[src/rtl/v810_prefetch_if.sv]
// Fetch-side and execute-side signals of the V810 instruction prefetch queue.
// master = prefetch unit, slave = memory/execute environment.
interface v810_prefetch_if;
  logic [31:0] MA;
  logic        MREQ;
  logic [31:0] MD;
  logic [31:0] IR;
  logic [31:0] IPC;
  logic        ILEN;
  logic        IVALID;
  logic        ITAKE;
  logic        JMP;
  logic [31:0] JA;

  modport master (
    output MA, MREQ, IR, IPC, ILEN, IVALID,
    input  MD, ITAKE, JMP, JA
  );

  modport slave (
    input  MA, MREQ, IR, IPC, ILEN, IVALID,
    output MD, ITAKE, JMP, JA
  );
endinterface

[src/rtl/v810_prefetch.sv]
// V810 instruction prefetch queue: word fetch into a halfword ring, 16/32-bit assembly, redirect flush.
// Optional macro V810_PREFETCH_BYPASS_EN forwards a completing return word straight to IR when the queue is empty.
module v810_prefetch #(
  parameter int          DEPTH    = 8,
  parameter logic [31:0] RESET_PC = 32'h0000_0000
) (
  input logic           CLK,
  input logic           RES,
  input logic           CE,
  v810_prefetch_if.master bus
);
  localparam int AW = $clog2(DEPTH);

  typedef logic [AW-1:0] ptr_t;
  typedef logic [AW:0]   cnt_t;
  typedef logic [AW+1:0] need_t;

  localparam need_t LIMIT = need_t'(DEPTH - 2);

  function automatic logic f_is_long(input logic [15:0] h);
    return (h[15:13] == 3'b101) | (h[15:14] == 2'b11);
  endfunction

  logic [15:0] r_q [DEPTH];
  ptr_t        r_rptr, r_wptr;
  cnt_t        r_count;
  logic        r_inflight, r_squash, r_half;
  logic [31:0] r_fpc, r_ipc;

  logic        w_jmp, w_ret, w_wr, w_mreq, w_len, w_ivalid, w_take, w_unused;
  need_t       w_need;
  cnt_t        w_add, w_sub, w_avail;
  ptr_t        w_rptr1, w_wptr1;
  logic [15:0] w_h0, w_h1;

  assign w_jmp    = CE & bus.JMP;
  assign w_ret    = r_inflight & ~r_squash;
  assign w_wr     = w_ret & ~w_jmp;
  assign w_rptr1  = r_rptr + ptr_t'(1);
  assign w_wptr1  = r_wptr + ptr_t'(1);
  assign w_unused = bus.JA[0];

  // Space must cover the current fill plus the word still on its way back.
  assign w_need = need_t'(r_count) + (r_inflight ? need_t'(2) : need_t'(0));
  assign w_mreq = CE & ~RES & ~w_jmp & (w_need <= LIMIT);

`ifdef V810_PREFETCH_BYPASS_EN
  logic w_byp;
  assign w_byp   = w_wr & (r_count == '0) & (~r_half | ~f_is_long(bus.MD[31:16]));
  assign w_h0    = w_byp ? (r_half ? bus.MD[31:16] : bus.MD[15:0]) : r_q[r_rptr];
  assign w_h1    = w_byp ? bus.MD[31:16] : r_q[w_rptr1];
  assign w_avail = w_byp ? (r_half ? cnt_t'(1) : cnt_t'(2)) : r_count;
`else
  assign w_h0    = r_q[r_rptr];
  assign w_h1    = r_q[w_rptr1];
  assign w_avail = r_count;
`endif

  assign w_len    = f_is_long(w_h0);
  assign w_ivalid = ~RES & ((w_avail >= cnt_t'(2)) | ((w_avail == cnt_t'(1)) & ~w_len));
  assign w_take   = CE & bus.ITAKE & w_ivalid & ~bus.JMP;
  assign w_add    = ~w_wr   ? '0 : (r_half ? cnt_t'(1) : cnt_t'(2));
  assign w_sub    = ~w_take ? '0 : (w_len  ? cnt_t'(2) : cnt_t'(1));

  assign bus.MA     = r_fpc;
  assign bus.MREQ   = w_mreq;
  assign bus.IPC    = r_ipc;
  assign bus.ILEN   = w_ivalid & w_len;
  assign bus.IVALID = w_ivalid;
  assign bus.IR     = w_ivalid ? {w_h1, w_h0} : 32'h0;

  // Queue storage: a word after a redirect to an odd halfword keeps only its upper half.
  always_ff @(posedge CLK) begin
    if (w_wr) begin
      if (r_half) begin
        r_q[r_wptr] <= bus.MD[31:16];
      end else begin
        r_q[r_wptr]  <= bus.MD[15:0];
        r_q[w_wptr1] <= bus.MD[31:16];
      end
    end
  end

  // Control: returns are captured even with CE low, everything else holds.
  always_ff @(posedge CLK) begin
    if (RES) begin
      r_rptr     <= '0;
      r_wptr     <= '0;
      r_count    <= '0;
      r_inflight <= 1'b0;
      r_squash   <= 1'b0;
      r_half     <= 1'b0;
      r_fpc      <= RESET_PC;
      r_ipc      <= RESET_PC;
    end else begin
      r_inflight <= w_mreq;
      r_squash   <= w_jmp;
      if (w_jmp) begin
        r_rptr  <= '0;
        r_wptr  <= '0;
        r_count <= '0;
        r_half  <= bus.JA[1];
        r_ipc   <= {bus.JA[31:1], 1'b0};
        r_fpc   <= {bus.JA[31:2], 2'b00};
      end else begin
        r_count <= r_count + w_add - w_sub;
        if (w_wr) begin
          r_wptr <= r_wptr + ptr_t'(w_add);
          r_half <= 1'b0;
        end
        if (w_take) begin
          r_rptr <= r_rptr + ptr_t'(w_sub);
          r_ipc  <= r_ipc + (w_len ? 32'd4 : 32'd2);
        end
        if (w_mreq) r_fpc <= r_fpc + 32'd4;
      end
    end
  end
endmodule
[src/flat_wrapper.sv]
// flat-port wrapper written by rule: the top's interface ports become plain ports
module v810_prefetch_flat 
#(
  parameter int          DEPTH    = 8,
  parameter logic [31:0] RESET_PC = 32'h0000_0000
)
  (CLK, RES, CE, bus_MA, bus_MREQ, bus_IR, bus_IPC, bus_ILEN, bus_IVALID, bus_MD, bus_ITAKE, bus_JMP, bus_JA);
  v810_prefetch_if bus_i ();
  input logic CLK;
  input logic RES;
  input logic CE;
  output wire logic [$bits(bus_i.MA)-1:0] bus_MA;
  output wire logic [$bits(bus_i.MREQ)-1:0] bus_MREQ;
  output wire logic [$bits(bus_i.IR)-1:0] bus_IR;
  output wire logic [$bits(bus_i.IPC)-1:0] bus_IPC;
  output wire logic [$bits(bus_i.ILEN)-1:0] bus_ILEN;
  output wire logic [$bits(bus_i.IVALID)-1:0] bus_IVALID;
  input wire logic [$bits(bus_i.MD)-1:0] bus_MD;
  input wire logic [$bits(bus_i.ITAKE)-1:0] bus_ITAKE;
  input wire logic [$bits(bus_i.JMP)-1:0] bus_JMP;
  input wire logic [$bits(bus_i.JA)-1:0] bus_JA;
  assign bus_MA = bus_i.MA;
  assign bus_MREQ = bus_i.MREQ;
  assign bus_IR = bus_i.IR;
  assign bus_IPC = bus_i.IPC;
  assign bus_ILEN = bus_i.ILEN;
  assign bus_IVALID = bus_i.IVALID;
  assign bus_i.MD = bus_MD;
  assign bus_i.ITAKE = bus_ITAKE;
  assign bus_i.JMP = bus_JMP;
  assign bus_i.JA = bus_JA;
  v810_prefetch #(.DEPTH(DEPTH), .RESET_PC(RESET_PC)) u_core (.CLK(CLK), .RES(RES), .CE(CE), .bus(bus_i));
endmodule
[config.mk]
export PLATFORM = ihp-sg13g2
export DESIGN_NAME = v810_prefetch_flat
export DESIGN_NICKNAME = d
export VERILOG_FILES = /design/src/rtl/v810_prefetch_if.sv /design/src/rtl/v810_prefetch.sv /design/src/flat_wrapper.sv
export SDC_FILE = /design/constraint.sdc
export NUM_CORES = 1
export LEC_CHECK = 0
export ABC_AREA = 1
export ABC_CLOCK_PERIOD_IN_PS = 2810
export BUFFER_PORTS_ARGS = -buffer_cell sg13g2_buf_4
export CAP_MARGIN = 20
export CORE_ASPECT_RATIO = 0.75
export CORE_UTILIZATION = 42
export CTS_BUF_LIST = sg13g2_buf_2
export CTS_CLUSTER_SIZE = 8
export DETAILED_ROUTE_END_ITERATION = 7
export PLACE_DENSITY_LB_ADDON = 0.05
export SYNTH_ARGS = -nofsm -noshare
export SYNTH_HDL_FRONTEND = slang
export SYNTH_SLANG_ARGS = --single-unit
[constraint.sdc]
create_clock -name CLK -period 2.81 [get_ports CLK]
set_clock_uncertainty 0.1 [all_clocks]
set_input_delay 0.562 -clock CLK [delete_from_list [all_inputs] [get_ports CLK]]
set_output_delay 0.562 -clock CLK [all_outputs]
set_load 0.01 [all_outputs]
==> results.txt, run 1 <==
First-pass GRT wire length = 97.2 mm
Initial antenna violation count = 0
Io pins = 168
F_max = 0.377 GHz
CP Cell Sequence = nand2_1 > inv_1 > buf_2 > buf_1 > a22oi_1 > nand3_1 > and3_1 > buf_4
Tightest Pin Transition = 0.714 ns
Die H = 236 um
Residual DRC = 0
Initial Utilization = 42.9%
H-tree depth = 3
Vias in the first global route = 13400
Pint = 0.00550 W
Cell Area, Synth = 22600 um2
Top cells by area, synth = dfrbpq_1, o21ai_1, a22oi_1
DR WL Metal4 = 2.91 mm
Critical Path Start Type = flip-flop
Detailed placement HPWL = 50.2 mm
Width of the die = 303 um
Post-synth top area share = 44.5%
Root Buffer = buf_2
Max-fanout violation count = 0
Minimum clock period = 2.65 ns
Hold Path Class = in -> reg
Cell family with most CP delay = buffers and inverters
Synthesis-to-layout area growth = 24.7%
Setup_tns = 0 ns
Register share of total power = 63.7%
Critical Path AT = 1.99 ns
TAP cells = 0
Most used DFF post-synth = dfrbpq_1
Count of cell types in the netlist = 36
Final WS setup = 0.160 ns
Clock latency at the later pin of the worst-skew pair = 0.50 ns
Final hold vios = 0
Placed cell count = 2073
Total gr overflow = 0
Post-Layout Cell Count = 2206
All-Layer GR Usage = 11.8%
Post-route antenna net violation count = 0
Period utilization = 94.3%
Net Sw Power = 0.00180 W
Filler Cells Inserted = 3193
Die footprint = 71400 um2
Yosys reg bits = 205
Synth Instances = 1658
PortBufs = 163
Static Leak = 1630 nW
CTS clk-pin slew, worst paths = 0.06 ns
CP Max Fanout = 8
Pre-Repair DR Iteration Count = 5
Critical Path RT = 2.15 ns
Crit Path Class = reg -> out
Vias per Instance = 6.14
Mapped Avg Cell Area = 13.6 um2
Diode count = 0
CP max-delay cell = dfrbpq_1
CTS Hold Bufs = 0
Peak supply drop = 9.55 mV
Crit. End Element = output port
Status = completed
Max incr delay on CP = 0.26 ns
Largest net degree at the start of global routing = 9
Area of the multi-input gates = 10300 um2
Clk buf depth = 3
Most frequent cell after synthesis = o21ai_1
Clock Sinks = 205
Net Sw Frac = 24.7%
Post-Route WL = 66.2 mm
Worst slew margin = 71.5%
Final estimated routing congestion in global placement = 0.509
Routed length on Metal3 = 32.6 mm
Yosys warns = 1
Final net count = 2238
CTS tree = done
Setup Viol. Count Final = 0
Max_cap viols = 0
Comb pwr share = 18.1%
DRT iter0 DRCs = 909
Final instance area = 28100 um2
Area leader, netlist = dfrbpq_1
Buffers & Inverters on Critical Path = 4
FF+latch area = 10100 um2
Drt wl/cell = 30.0 um
Metal2 WL = 30.6 mm
Via Count = 13500
Post-synthesis sequential area ratio = 44.5%
Share of cells above drive strength 1 = 14.6%
Core area = 52600 um2
RSZ-0062 raised after global routing = yes
Cts bufs inserted = 61
Clock share of power = 18.2%
Place WS = -0.0670 ns
Most frequent cells after synthesis = o21ai_1, inv_1, dfrbpq_1, a21oi_1, a22oi_1
Pwr Total = 0.00731 W
Cell Area, Placed = 26700 um2
Rows = 52
Final Max Tran Viols = 0
P per Cell Area = 260 nW/um2
[stage by stage]
step                      hold slack (ns)  util [%]
after global placement              0.203      50.9
after global routing                0.108      53.5
after detailed placement            0.207      50.9
after CTS                           0.162      52.6
after floorplan                     0.185         -
final                               0.181      53.5
[layer usage]
layer | vias up | global-route usage, % | share of wire (%)
Metal1 | 6736 | - | -
Metal2 | 6280 | 26.4 | 46
Metal3 | 514 | 21.3 | 49
Metal4 | 11 | 0.0366 | 4.4
Metal5 | - | 0 | 0.15
[power by group through the flow]
stage	clock network [W]	registers, W	logic (W)
6_report	0.00133	0.00466	0.00132
4_1_cts	0.00132	0.00464	0.00123
5_1_grt	0.00147	0.00468	0.00146
3_3_place_gp	0	0.00470	0.00120
3_5_place_dp	0	0.00470	0.00121
2_1_floorplan	0	0.00464	0.000728
[worst paths after layout]
path,startpoint,depth (start not counted),slack [ns],end
setup / recovery,u_core.r_rptr[0],8,0.16,bus_IR[17]
hold / removal,bus_MD[21],3,0.18,u_core.r_q[3][5]
setup reg to reg,flip-flop,22,0.17,u_core.bus.IPC[31]
hold reg to reg,u_core.r_q[3][2],2,0.23,u_core.r_q[3][2]
[area by class of cell]
type                            count  share of cell area, %
Clock buffer                       65                   2.10
Clock inverter                     35                  0.716
Inverter                          226                   4.47
Multi-Input combinational cell   1091                   36.7
Sequential cell                   205                   35.7
Tie cell                          208                   5.36
Timing Repair Buffer              376                   14.9
[sequential cells by signal (all words and copies together), names as in the netlist, named ones only]
signal / cells
u_core.r_count: 4
u_core.bus.IPC: 31
u_core.r_rptr: 3
u_core.r_inflight: 1
u_core.bus.MA: 30
u_core.r_half: 1
u_core.r_q: 128
u_core.r_squash: 1
u_core.r_wptr: 3
[what timing repair did]
item,in CTS,in global routing
gates resized for setup,17,54
pin swaps,2,18
setup buffers,6,27
setup endpoints to repair,37,63
[layout by cell type, fill, tap and decap left out, types with 9 or more instances in the layout]
master / count
nand3_1: 108
buf_2: 84
buf_4: 163
nand2b_1: 15
nand3b_1: 10
xnor2_1: 9
nor2_1: 100
a21oi_1: 187
nand4_1: 11
tiehi: 205
a221oi_1: 24
inv_2: 9
and3_1: 13
buf_8: 11
o21ai_1: 225
nor2b_1: 20
nand2_2: 16
dfrbpq_1: 201
a22oi_1: 179
nor3_1: 13
inv_1: 248
buf_1: 181
nand2_1: 108
[worst register-to-register path: stages, from the launching register on]
cell and delay (ns):
dfrbpq_2 0.25, inv_4 0.05, buf_8 0.08, nand2_1 0.04, nand3_1 0.08, nand3_1 0.06
nand2_2 0.08, nand2_2 0.05, nand2_2 0.06, nand2_1 0.08, nand4_1 0.14, buf_2 0.13
nor3_2 0.13, nand4_1 0.13, buf_2 0.11, nor3_2 0.15, nand4_1 0.15, buf_2 0.15
nor3_2 0.17, nand3_1 0.14, nand2b_1 0.06, nand3_1 0.07, a21oi_1 0.07
[kinds of logic (layout without fill, tap and decap cells)]
| logic type | count (synthesis) | after routing | share of synthesized area, % |
|---|---|---|---|
| buffers and inverters | 360 | 702 | 10.1 |
| AOI/OAI and AO/OA | 626 | 626 | 27.2 |
| other | 2 | 208 | 0.0643 |
| and+or+nand+nor | 452 | 452 | 17.2 |
| xor gates and xnor gates | 13 | 13 | 0.836 |
| DFF | 205 | 205 | 44.5 |
No activity file was read; power rests on OpenSTA's default activity.
==> run 2, diff against run 1 <==
Settings changed: PLACE_DENSITY set to 0.62, PLACE_DENSITY_LB_ADDON 0.05 to unset, SETUP_SLACK_MARGIN set to 0.1, SLEW_MARGIN set to 20.
==> results.txt, run 2 (synthesized netlist as in run 1, its figures left out) <==
Largest register FFs = 128
Status = completed
Final WS setup = 0.112 ns
Routed length on Metal3 = 32.6 mm
H-tree depth = 3
Crit Path Class = reg -> out
Post-Route WL = 66.3 mm
Most common cell after layout, fill and taps aside = inv_1
Final net count = 2267
Total gr overflow = 0
CP Max Fanout = 8
Place WS = -0.0392 ns
Filler Cells Inserted = 3145
Largest net degree at the start of global routing = 9
Setup Viol. Count Final = 0
Clock Sinks = 205
First-pass GRT wire length = 98.7 mm
Hold Path Class = in -> reg
Root Buffer = buf_2
Max-fanout violation count = 0
Crit. End Element = output port
Critical Path Start Type = flip-flop
Final hold vios = 0
P per Cell Area = 257 nW/um2
Period utilization = 96.0%
Vias per Instance = 6.07
Cell Area, Placed = 26900 um2
Die H = 236 um
Max_cap viols = 0
Clock latency at the later pin of the worst-skew pair = 0.49 ns
PortBufs = 163
Residual DRC = 0
Drt wl/cell = 29.7 um
Share of cells above drive strength 1 = 14.3%
Critical Path RT = 2.15 ns
Final Max Tran Viols = 0
Minimum clock period = 2.70 ns
Core area = 52600 um2
Synthesis-to-layout area growth = 25.4%
Pre-Repair DR Iteration Count = 5
CTS tree = done
Rows = 52
Initial antenna violation count = 1
TAP cells = 0
Vias in the first global route = 13600
CTS clk-pin slew, worst paths = 0.06 ns
All-Layer GR Usage = 11.9%
Diode count = 0
Static Leak = 1630 nW
Via Count = 13600
CTS Hold Bufs = 0
Die footprint = 71400 um2
Metal2 WL = 30.4 mm
Clk buf depth = 3
Final instance area = 28300 um2
Post-route antenna net violation count = 0
Tightest Pin Transition = 0.570 ns
Most frequent cells in the layout = inv_1, o21ai_1, buf_1
Worst slew margin = 77.3%
Placed cell count = 2088
DR WL Metal4 = 3.14 mm
Cts bufs inserted = 60
Peak supply drop = 4.89 mV
Initial Utilization = 42.9%
Largest Register = u_core.r_q
DRT iter0 DRCs = 992
Post-Layout Cell Count = 2236
Io pins = 168
Width of the die = 303 um
Detailed placement HPWL = 50.7 mm
Final estimated routing congestion in global placement = 0.531
F_max = 0.371 GHz
Final design utilization = 53.8%
Critical Path AT = 2.04 ns
RSZ-0062 raised after global routing = yes
run 2: cell count changes in the layout (fill, tap and decap cells not counted), sizes merged:
cell	change
buf	+30
run 2: worst max-delay path: stages (launching register included):
cell and delay (ns):
dfrbpq_2 0.25, buf_4 0.14, nand2_1 0.06, nand3_1 0.06, nand3_1 0.11, nand2_2 0.06, nand2_2 0.07, nand2_2 0.07
inv_1 0.06, o21ai_1 0.11, nand2_2 0.14, buf_8 0.13, buf_8 0.08, a21oi_1 0.11, buf_4 0.13
run 2: timing repair:
item / 4_1_cts / 5_1_grt
endpoints found under the setup margin: 49 / 53
cloned: 0 / 0
pin swaps: 1 / 23
resized for setup: 26 / 34
setup buffers: 6 / 42
hold endpoints to repair: 0 / 0
run 2: final cells by class:
cell class                      count  area [um2]  area share (%)
Multi-Input combinational cell   1091       10400            36.6
Sequential cell                   205       10100            35.5
Timing Repair Buffer              406        4330            15.3
Tie cell                          208        1510            5.34
Inverter                          226        1260            4.45
Clock buffer                       65         590            2.08
Clock inverter                     35         196           0.693
run 2: per-stage QoR:
stage | setup TNS (ns) | hold WS, ns | total power [W]
after floorplan | 0 | 0.185 | 0.00537
after global placement | 0 | 0.204 | 0.00591
after detailed placement | -0.0740 | 0.202 | 0.00594
after CTS | 0 | 0.144 | 0.00723
after global routing | -2.08 | 0.0937 | 0.00759
final | 0 | 0.165 | 0.00728
run 2: final timing paths:
kind	start	end	slack, ns	cells after the start
min	RES	u_core.bus.IPC[26]	0.17	2
max reg2reg	u_core.bus.MA[3]	u_core.bus.MA[31]	0.12	22
max	flip-flop	bus_IR[4]	0.11	14
min reg2reg	u_core.r_q[3][9]	u_core.r_q[3][9]	0.22	2
run 2: metal layers:
layer / GRT usage [%] / up-vias / share of wire (%)
Metal2: 26.4 / 6254 / 46
Metal5: 0 / - / 0.19
Metal1: - / 6807 / -
Metal4: 0.323 / 12 / 4.7
Metal3: 21.3 / 496 / 49
run 2: power breakdown:
part           switching (W)  internal (W)  total [W]
Clock               0.000812      0.000489    0.00130
Sequential          0.000227       0.00443    0.00466
Combinational       0.000741      0.000580    0.00132
Total                0.00178       0.00550    0.00728
==> run 3, diff against run 2 <==
Settings changed: ABC_CLOCK_PERIOD_IN_PS 2810 to 2430, CTS_BUF_LIST sg13g2_buf_2 to unset, PLACE_DENSITY 0.62 to 0.64.
Clock period 2.81 ns to 2.43 ns, I/O delays scaled along.
==> results.txt, run 3 (synthesized netlist as in run 1, its figures left out) <==
Initial antenna violation count = 0
Initial Utilization = 42.9%
CTS tree = done
Cts bufs inserted = 31
Comb pwr share = 18.0%
Period utilization = 110%
Crit path depth = 32
Status = complete, but fails checks
FF+latch area = 10100 um2
Diode count = 0
Vias per Instance = 6.20
Max-fanout violation count = 0
Buffers & Inverters on Critical Path = 26
Minimum clock period = 2.67 ns
Net Sw Power = 0.00226 W
F_max = 0.374 GHz
DRT iter0 DRCs = 1070
Detailed placement HPWL = 51.6 mm
Io pins = 168
Final Max Tran Viols = 0
Drt wl/cell = 30.2 um
Post-Route WL = 68.5 mm
Die H = 236 um
Cell family with most CP delay = buffers and inverters
Final estimated routing congestion in global placement = 0.548
Clock latency at the later pin of the worst-skew pair = 0.31 ns
Rows = 52
Pre-Repair DR Iteration Count = 4
Final instance area = 30700 um2
Die footprint = 71400 um2
Final hold vios = 0
PortBufs = 163
Most frequent cells in the layout = buf_1, o21ai_1, inv_1
Hold Crit Depth = 2
Hold Path Class = reg -> reg
Largest Register = u_core.r_q
Total gr overflow = 0
Vias in the first global route = 13900
Largest net degree at the start of global routing = 9
First-pass GRT wire length = 101 mm
Critical Path RT = 2.49 ns
P per Cell Area = 331 nW/um2
Pwr Total = 0.0102 W
Core area = 52600 um2
Crit. End Element = flip-flop
Worst slew margin = 75.8%
Cell Area, Placed = 27200 um2
Clock Sinks = 205
Filler Cells Inserted = 2890
Clk buf depth = 3
Root Buffer = buf_8
Synthesis-to-layout area growth = 36.0%
Net Sw Frac = 22.3%
Max incr delay on CP = 0.19 ns
Static Leak = 1570 nW
Tightest Pin Transition = 0.606 ns
Post-route antenna net violation count = 0
Critical Path Start Type = flip-flop
Failing checks = setup timing
Via Count = 14000
Max_cap viols = 0
CTS clk-pin slew, worst paths = 0.03 ns
Peak supply drop = 10.7 mV
CP Max Fanout = 2
Pint = 0.00789 W
All-Layer GR Usage = 12.1%
Final net count = 2335
Residual DRC = 0
Largest register FFs = 128
Setup Viol. Count Final = 57
Register share of total power = 53.5%
RSZ-0062 raised after global routing = yes
R2R cell count = 32
Final WS setup = -0.240 ns
Most frequent cell on the critical path = buf_1
H-tree depth = 2
Clock share of power = 28.5%
Most common cell after layout, fill and taps aside = buf_1
Width of the die = 303 um
CP max-delay cell = dfrbpq_2
Critical Path AT = 2.73 ns
Crit Path Class = reg -> reg
Share of cells above drive strength 1 = 16.3%
TAP cells = 0
Area of the multi-input gates = 10500 um2
==> run 3: cell count changes in the layout (fill, tap and decap cells not counted), sizes merged <==
cell	change
buf	+66
inv	-35
==> run 3: area by class of cell <==
type / instances / share of cell area [%]
inverters: 226 / 4.17
repair buffers: 503 / 19.3
tie cells: 208 / 4.92
multi-input cells: 1091 / 34.2
clock buffers: 34 / 4.60
flip-flops and latches: 205 / 32.7
==> run 3: worst paths after layout <==
| kind | from | slack, ns | to |
|---|---|---|---|
| worst max-delay path | u_core.bus.MA[2] | -0.24 | u_core.bus.MA[6] |
| worst min-delay path | u_core.r_q[7][9] | 0.22 | u_core.r_q[7][9] |
| worst max register to register | u_core.bus.MA[2] | -0.24 | u_core.bus.MA[6] |
| worst min register to register | u_core.r_q[7][9] | 0.22 | u_core.r_q[7][9] |
==> run 3: power groups by stage <==
| stage | Sequential, W | Combinational, W | Clock [W] |
|---|---|---|---|
| finish | 0.00543 | 0.00183 | 0.00290 |
| global route | 0.00547 | 0.00198 | 0.00303 |
| CTS | 0.00542 | 0.00174 | 0.00290 |
| detailed placement | 0.00545 | 0.00145 | 0 |
| global placement | 0.00544 | 0.00143 | 0 |
| floorplan | 0.00537 | 0.000842 | 0 |
==> run 3: layer usage <==
layer	vias up	global-route usage (%)	wire length, um
Metal2	6430	26.6	30800
Metal5	-	0.0380	237
Metal1	6927	-	-
Metal3	670	21.8	33600
Metal4	20	0.677	3940
==> run 3: worst register-to-register path, delay by kind of cell (launching register included) <==
family	cells	stage delay, ns
and+or+nand+nor	3	0.22
DFF	1	0.19
buffers and inverters	26	1.77
AOI/OAI and AO/OA	3	0.24
==> run 3: timing repair <==
action                                  in CTS  in global routing
setup buffers                               67                 42
endpoints found under the setup margin      55                 90
hold buffers                                 0                  0
pin swaps                                   21                 36
resized for setup                          135                 77
==> run 3: metrics by stage <==
stage	TNS, ns	cells	util, %	hold slack (ns)	worst slack [ns]
6_report	-4.61	2267	58.4	0.216	-0.240
5_1_grt	-13.20	2267	58.4	0.228	-0.352
4_1_cts	-0.424	2225	57.1	0.219	-0.0657
3_5_place_dp	-0.994	2124	51.7	0.211	-0.148
3_3_place_gp	-0.970	2124	51.7	0.205	-0.105
2_1_floorplan	-0.0741	1864	-	0.185	-0.0410
